`config.mk`:
```
export PLATFORM = asap7
export DESIGN_NAME = mul_datapath
export DESIGN_NICKNAME = d
export VERILOG_FILES = /design/src/rtl/mul_datapath.sv
export SDC_FILE = /design/constraint.sdc
export NUM_CORES = 1
export LEC_CHECK = 0
export BUFFER_PORTS_ARGS = -buffer_cell BUFx2_ASAP7_75t_R
export CAP_MARGIN = 10
export CORE_MARGIN = 1.5
export CORE_UTILIZATION = 45
export CORNER = WC
export DETAILED_ROUTE_END_ITERATION = 6
export PLACE_DENSITY = 0.78
export SYNTH_ARGS = -nofsm -noshare
export SYNTH_HDL_FRONTEND = slang
export SYNTH_SLANG_ARGS = --single-unit
```
`constraint.sdc`:
```
# times in ps, capacitances in fF
create_clock -name clk_i -period 520 [get_ports clk_i]
set_input_delay 156 -clock clk_i [delete_from_list [all_inputs] [get_ports clk_i]]
set_output_delay 156 -clock clk_i [all_outputs]
set_load 2 [all_outputs]
```
`src/rtl/mul_datapath.sv`:
```
// mul_datapath
// ------------
// Datapath and request/response front-end for the 4-bit shift-add sequential
// multiplier. Operand pairs arrive over a valid/ready handshake; an accepted
// request produces a one-cycle start pulse for mul_controller. The controller
// then sequences load / add / shift steps, which this block executes on the
// accumulator A (with carry), the multiplier register Q and the multiplicand
// register M. The 8-bit product is held in a result register until the
// downstream consumer takes it.
//
// Ports
//   clk_i           clock, rising-edge
//   reset_i         synchronous active-high reset
//   req_valid_i     operands valid
//   req_ready_o     block can accept operands (idle and no result pending)
//   multiplicand_i  operand M
//   multiplier_i    operand Q
//   mul_enable_o    start pulse to the controller (request handshake)
//   load_reg_i      controller: capture operands, start a job
//   add_i           controller: add phase
//   mux_ctrl_i      controller: add select (1 = M, 0 = zero)
//   shift_ena_i     controller: shift phase
//   step_count_o    controller: remaining-steps counter
//   mul_lsb_o       controller: current Q[0]
//   result_valid_o  product valid
//   result_ready_i  consumer accepts the product
//   product_o       registered product
module mul_datapath #(
  parameter int WIDTH = 4
) (
  input  logic               clk_i,
  input  logic               reset_i,
  input  logic               req_valid_i,
  output logic               req_ready_o,
  input  logic [WIDTH-1:0]   multiplicand_i,
  input  logic [WIDTH-1:0]   multiplier_i,
  output logic               mul_enable_o,
  input  logic               load_reg_i,
  input  logic               add_i,
  input  logic               mux_ctrl_i,
  input  logic               shift_ena_i,
  output logic [1:0]         step_count_o,
  output logic               mul_lsb_o,
  output logic               result_valid_o,
  input  logic               result_ready_i,
  output logic [2*WIDTH-1:0] product_o
);

  // Accumulator carries one extra bit so the add never loses its carry.
  logic [WIDTH:0]       a_q,    a_d;
  logic [WIDTH-1:0]     q_q,    q_d;
  logic [WIDTH-1:0]     m_q,    m_d;
  logic [1:0]           cnt_q,  cnt_d;
  logic                 busy_q, busy_d;
  logic [2*WIDTH-1:0]   res_q,  res_d;
  logic                 rv_q,   rv_d;

  logic [WIDTH-1:0]     addend;

  // Next-state logic for the datapath registers and the result handshake.
  always_comb begin
    a_d    = a_q;
    q_d    = q_q;
    m_d    = m_q;
    cnt_d  = cnt_q;
    busy_d = busy_q;
    res_d  = res_q;
    rv_d   = rv_q;
    addend = mux_ctrl_i ? m_q : {WIDTH{1'b0}};

    // Consumer handshake first so a completion in the same edge wins.
    if (rv_q && result_ready_i) begin
      rv_d = 1'b0;
    end else begin
      rv_d = rv_q;
    end

    // Load > add > shift if the controller ever asserts more than one.
    if (load_reg_i) begin
      a_d    = {(WIDTH+1){1'b0}};
      q_d    = multiplier_i;
      m_d    = multiplicand_i;
      cnt_d  = 2'd3;
      busy_d = 1'b1;
    end else if (add_i) begin
      // Carry from a previous add has already been shifted out of A[WIDTH].
      a_d = {1'b0, a_q[WIDTH-1:0]} + {1'b0, addend};
    end else if (shift_ena_i) begin
      a_d   = {1'b0, a_q[WIDTH:1]};
      q_d   = {a_q[0], q_q[WIDTH-1:1]};
      cnt_d = cnt_q - 2'd1;  // wraps to 3 on the final step; reloaded on load
      // Final step: capture the post-shift {A,Q}, taken here from pre-shift bits.
      // Gated by busy so stray shifts while idle never touch the result.
      if (busy_q && (cnt_q == 2'd0)) begin
        res_d  = {a_q[WIDTH:0], q_q[WIDTH-1:1]};
        rv_d   = 1'b1;
        busy_d = 1'b0;
      end else begin
        res_d  = res_q;
        busy_d = busy_q;
      end
    end else begin
      a_d = a_q;
    end
  end

  // State registers with synchronous active-high reset.
  always_ff @(posedge clk_i) begin
    if (reset_i) begin
      a_q    <= {(WIDTH+1){1'b0}};
      q_q    <= {WIDTH{1'b0}};
      m_q    <= {WIDTH{1'b0}};
      cnt_q  <= 2'd0;
      busy_q <= 1'b0;
      res_q  <= {(2*WIDTH){1'b0}};
      rv_q   <= 1'b0;
    end else begin
      a_q    <= a_d;
      q_q    <= q_d;
      m_q    <= m_d;
      cnt_q  <= cnt_d;
      busy_q <= busy_d;
      res_q  <= res_d;
      rv_q   <= rv_d;
    end
  end

  // Ready depends only on state, so valid -> ready forms no loop.
  assign req_ready_o    = ~busy_q & ~rv_q;
  assign mul_enable_o   = req_valid_i & req_ready_o;
  assign step_count_o   = cnt_q;
  assign mul_lsb_o      = q_q[0];
  assign product_o      = res_q;
  assign result_valid_o = rv_q;

endmodule

```
==> flow_summary.ini, run 1 <==
[pwr]
peakVddDrop_mv = 1.03
p_sw_share_pct = 25.9
p_seq_share_pct = 58.2
comb_power_share_pct = 19.3
p_leak_nw = 269
pwr-share-clk_pct = 22.4
cellPowerDensity_mw_per_mm2 = 3710
p_sw_mw = 0.0215
internal-power_mw = 0.0612

[critical_path]
r2r_slack_ps = 117
r2r_start = a_q[0]
worst_r2r_path_depth = 6
cp-end-kind = flop
start_kind = input pin
crit_start = mux_ctrl_i
cp.arrival_ps = 490
cp_data_required_time_ps = 590
crit_path_max_fanout = 5
crit_end = a_q[2]
path_class = in -> reg
r2r_end = a_q[2]

[placement]
placed_cells = 228
dpl.hpwl_um = 264
place_congestion = 0.485
portBuffers = 29
dpl_worst_slack_ps = 19.1

[global_routing]
use_m4_pct = 1.87
grt_busiest_layer = M2
first_global_vias = 1235
grt-ovfl-total = 0
gr-usage-m3_pct = 7.62
grt_pass1_wl_um = 553
grt_usage_pct = 4.30
use_m2_pct = 10.0
grt_start_max_net_pins = 19

[die]
die_y_um = 9.78
rows = 24
die_w_um = 9.78
core-area_sq_um = 43.7
ios = 30
die_area_sq_um = 95.6
start_util_pct = 47.3

[clock_network]
cts_tree = built
clock_latency_ps = 72
cts-resized-gates = 0
numCtsBuffers = 3
clockBufferDepth = 2
cts_root_buf = BUFx2
cts_max_level = 1
clk_pin_slew_worst_paths_ps = 64
cts.sinks = 25
post-cts-setup-buffers = 0
hold_buffers = 0

[sta]
slew_viol_final = 0
fin_crit_ps = 419
setup-tns-final_ps = 0
setup_viol = 0
setup_slack_ps = 101
slew_headroom_pct = 52.6
fin_crit_sh_pct = 80.6
finalHoldViolations = 0
finalClockSkew_ps = 8.28
fmax_ghz = 2.39
rsz0062_at_grt = false
hold_ws_ps = 95.5
tightest_slew_ps = 152

[routing]
via_per_inst = 5.67
first_iter_violations = 33
drc = 0
postRouteAntennaNets = 0
wirelength_um = 329
vias = 1315
routedWlPerCell_um = 1.42
first_pass_iters = 3

[job]
cap_violations = 0

[synthesis]
ys_seq_area_share_pct = 35.3
syn_area_per_cell_sq_um = 0.124
ys_types = 24
synth_fp_nets = 184
netlist_top_cells_area = DFFHQNx1 (35%), OA211x2 (9.0%), BUFx6f (7.1%), NAND2x1 (6.8%), INVx1 (5.7%)
ys_seq_elements = 25
synth_top_area_share_pct = 35.3
synth_warnings = 1
synth_cells = 167
synth.largest_area_cell = DFFHQNx1
syn_area_sq_um = 20.7

[finish]
fin_cells = 232
fin_nets = 202
antennaDiodeCount = 0
post-route-util_pct = 51.2
layout-drive-gt1-share_pct = 43.5
synthToLayoutAreaGrowth_pct = 8.39

[run_status]
status = finished, final reports clean

[worst_hold_path]
hp-class = in -> reg
stage by stage:
stage,total power [mW],area [sq um]
floorplan,0.0637,20.7
global placement,0.0662,22.1
detailed placement,0.0663,22.1
CTS,0.0839,22.4
global route,0.0855,22.4
finish,0.0830,22.4
cells in the final DEF, fill, tap and decap left out:
master | netlist | layout
AO221x1 | 2 | 2
NOR2x1 | 7 | 7
MAJx2 | 2 | 2
OA211x2 | 16 | 16
INVx1 | 27 | 27
AND2x2 | 9 | 9
BUFx2 | 9 | 36
OR4x1 | 1 | 1
OR3x1 | 4 | 4
AND4x1 | 1 | 1
DFFHQNx1 | 25 | 25
AOI21x1 | 2 | 2
AOI211x1 | 3 | 3
FAx1 | 1 | 1
INVx3 | 1 | 1
OAI21x1 | 1 | 1
AND3x1 | 5 | 5
AO21x1 | 9 | 9
NAND2x1 | 16 | 16
XNOR2x2 | 4 | 4
OA21x2 | 5 | 5
OR2x2 | 6 | 6
BUFx3 | 0 | 1
power by group through the flow:
stage / Combinational, mW / Sequential [mW] / Clock [mW]
after floorplan: 0.0137 / 0.0500 / 0
after global placement: 0.0160 / 0.0502 / 0
after detailed placement: 0.0161 / 0.0502 / 0
after CTS: 0.0162 / 0.0484 / 0.0193
after global routing: 0.0169 / 0.0486 / 0.0200
final: 0.0161 / 0.0484 / 0.0186
layer usage:
| metal | wire [um] | up-vias | share of wire, % |
|---|---|---|---|
| M1 | - | 560 | - |
| M2 | 144 | 674 | 44 |
| M3 | 142 | 66 | 43 |
| M4 | 27 | 15 | 8.2 |
| M5 | 15 | 0 | 4.6 |
| M6 | 0 | 0 | 0 |
| M7 | 0 | - | 0 |
flip-flops by register name (all words and copies together), names as in the netlist:
| name | flops |
|---|---|
| step_count_o | 2 |
| result_valid_o | 1 |
| a_q | 5 |
| product_o | 8 |
| m_q | 4 |
| busy_q | 1 |
| q_q | 4 |
cell usage after synthesis:
cell / instances
OR2x2: 6
DFFHQNx1: 25
BUFx2: 9
NAND2x1: 16
AO21x1: 9
AO221x1: 2
NOR2x1: 7
AOI21x1: 2
BUFx6f: 10
MAJx2: 2
OR4x1: 1
OR3x1: 4
INVx3: 1
AND2x2: 9
INVx1: 27
OAI21x1: 1
XNOR2x2: 4
AND3x1: 5
AOI211x1: 3
OA21x2: 5
AND4x1: 1
BUFx12f: 1
OA211x2: 16
FAx1: 1
cells by family after synthesis:
| logic type | synth area share (%) |
|---|---|
| simple gates | 20.9 |
| buf+inv | 17.6 |
| compound gates | 20.9 |
| flops | 35.3 |
| xor+xnor | 3.10 |
| fa+ha+maj | 2.26 |
worst min path at each step:
stage / start / endpoint / depth (start not counted)
3_5_place_dp: result_valid_o / result_valid_o / 2
3_3_place_gp: result_valid_o / result_valid_o / 2
2_1_floorplan: result_valid_o / result_valid_o / 2
4_1_cts: reset_i / result_valid_o / 2
6_report: reset_i / result_valid_o / 2
5_1_grt: reset_i / result_valid_o / 2
worst max-delay path: stages:
cell and delay (ps):
BUFx2 30, INVx1 35, NOR2x1 36, FAx1 58, XNOR2x2 73, OR3x1 44, OA211x2 56
cell type report:
| type | instances | area (sq um) |
|---|---|---|
| Timing Repair Buffer | 33 | 2.42 |
| Fill cell | 253 | 21.3 |
| Clock buffer | 4 | 0.292 |
| Multi-Input combinational cell | 94 | 9.75 |
| Tap cell | 48 | 1.40 |
| Inverter | 28 | 1.25 |
| Sequential cell | 25 | 7.29 |
(Power assumes the default switching activity.)
==> inputs of run 2 (changes only) <==
==> constraint.sdc (replaced) <==
# times in ps, capacitances in fF
create_clock -name clk_i -period 435 [get_ports clk_i]
set_input_delay 130.5 -clock clk_i [delete_from_list [all_inputs] [get_ports clk_i]]
set_output_delay 130.5 -clock clk_i [all_outputs]
set_load 2 [all_outputs]
==> run 2 against run 1 <==
  * Count of clock-buffer cells in the layout unchanged
  * Clock skew down 0.79 ps
  * Hold slack worse by 26 ps
  * Critical path depth down 5
  * Non-clock buffer count up 4
  * Sequential cell count unchanged
  * Sequential share of layout area down 0.54 points
  * First-iteration DRC count up 9.1%
  * Final cell count up 1.7%
  * Critical path type is now reg -> out
  * Highest routed layer unchanged
==> flow_summary.ini, run 2 (synthesized netlist as in run 1, its figures left out) <==
[die]
rows = 24
core-area_sq_um = 43.7
start_util_pct = 47.3
die_area_sq_um = 95.6
die_y_um = 9.78
ios = 30
die_w_um = 9.78

[global_routing]
first_global_vias = 1215
grt_start_max_net_pins = 19
grt_pass1_wl_um = 554
grt-ovfl-total = 0
grt_usage_pct = 4.33

[sta]
setup_viol = 0
fin_crit_ps = 383
finalClockSkew_ps = 7.49
slew_viol_final = 0
tightest_slew_ps = 151
fin_crit_sh_pct = 88.0
fmax_ghz = 2.61
rsz0062_at_grt = false
finalHoldViolations = 0
slew_headroom_pct = 52.7
setup_slack_ps = 52.3

[critical_path]
crit_end = mul_enable_o
cp.arrival_ps = 252
crit_start = busy_q
crit_path_max_fanout = 4
start_kind = flop
cp-end-kind = primary output
r2r_start = a_q[0]
r2r_end = a_q[2]
worst_r2r_path_depth = 6
cp_data_required_time_ps = 305
r2r_slack_ps = 55
path_class = reg -> out

[finish]
layout-drive-gt1-share_pct = 45.2
layout_common_cells = BUFx2 (40), INVx1 (26), DFFHQNx1 (25), NAND2x1 (16), OA211x2 (16)
fin_nets = 206
fin_area_sq_um = 22.8
synthToLayoutAreaGrowth_pct = 10.2
fillers = 245
antennaDiodeCount = 0
mostFrequentLayoutCell = BUFx2
largest_reg_flops = 8

[routing]
drc = 0
wirelength_um = 329
first_pass_iters = 3
postRouteAntennaNets = 0
routedWlPerCell_um = 1.39
via_per_inst = 5.54
vias = 1308
first_iter_violations = 36

[clock_network]
clk_pin_slew_worst_paths_ps = 65
cts-resized-gates = 0
hold_buffers = 0
clockBufferDepth = 2
post-cts-setup-buffers = 0
cts_tree = built
cts_root_buf = BUFx2
clock_latency_ps = 73
numCtsBuffers = 3
cts.sinks = 25
cts_max_level = 1

[placement]
post_dp_cell_area_sq_um = 22.5
dpl.hpwl_um = 265
place_congestion = 0.477
portBuffers = 29
dpl_worst_slack_ps = 3.25

[pwr]
peakVddDrop_mv = 1.10
cellPowerDensity_mw_per_mm2 = 4400
p_total_mw = 0.100
p_leak_nw = 277

[job]
cap_violations = 0

[worst_hold_path]
hp-class = in -> reg

[run_status]
status = finished, final reports clean
## run 2: cell types whose count changed in the layout (fill, tap and decap cells not counted)
cell / delta
INVx2: +1
INVx3: -1
BUFx3: -1
INVx4: +1
BUFx6f: +1
INVx1: -1
BUFx2: +4
## run 2: power breakdown
part / internal (mW) / switching [mW] / leakage, nW
logic: 0.0104 / 0.00900 / 206
clock network: 0.00732 / 0.0155 / 3.77
registers: 0.0559 / 0.00188 / 67.2
## run 2: worst min-delay path by stage
| stage | depth (start not counted) | from | end | slack (ps) |
|---|---|---|---|---|
| global placement | 2 | result_valid_o | result_valid_o | 111 |
| CTS | 2 | reset_i | result_valid_o | 69 |
| finish | 2 | reset_i | result_valid_o | 70 |
| floorplan | 2 | result_valid_o | result_valid_o | 108 |
| global route | 2 | reset_i | result_valid_o | 65 |
| detailed placement | 2 | result_valid_o | result_valid_o | 113 |
## run 2: layout make-up
cell class	count	area (sq um)	share of cell area, %
Tap cell	48	1.40	6.14
Sequential cell	25	7.29	32.0
Inverter	28	1.28	5.63
Clock buffer	4	0.292	1.28
Timing Repair Buffer	37	2.77	12.2
Multi-Input combinational cell	94	9.75	42.8
## run 2: stage by stage
step	instances	hold WS (ps)	TNS [ps]	utilization [%]
after global placement	232	111	0	51.4
after CTS	236	69.3	0	52.1
after global routing	236	64.7	0	52.1
after detailed placement	232	113	0	51.4
final	236	69.5	0	52.1
after floorplan	167	108	-12.2	-
## run 2: per-layer routing
metal	wire (um)	part of all wire [%]	global-route usage [%]	vias to the layer above
M2	143	43	10.4	670
M3	143	43	7.52	56
M5	8	2.4	1.29	0
M7	0	0	0	-
M4	34	10	1.96	14
M1	-	-	-	568
M6	0	0	0	0
## run 2: worst max-delay path: stages, from the launching register on
cell and delay [ps]:
DFFHQNx1 104, AND3x1 43, BUFx2 32
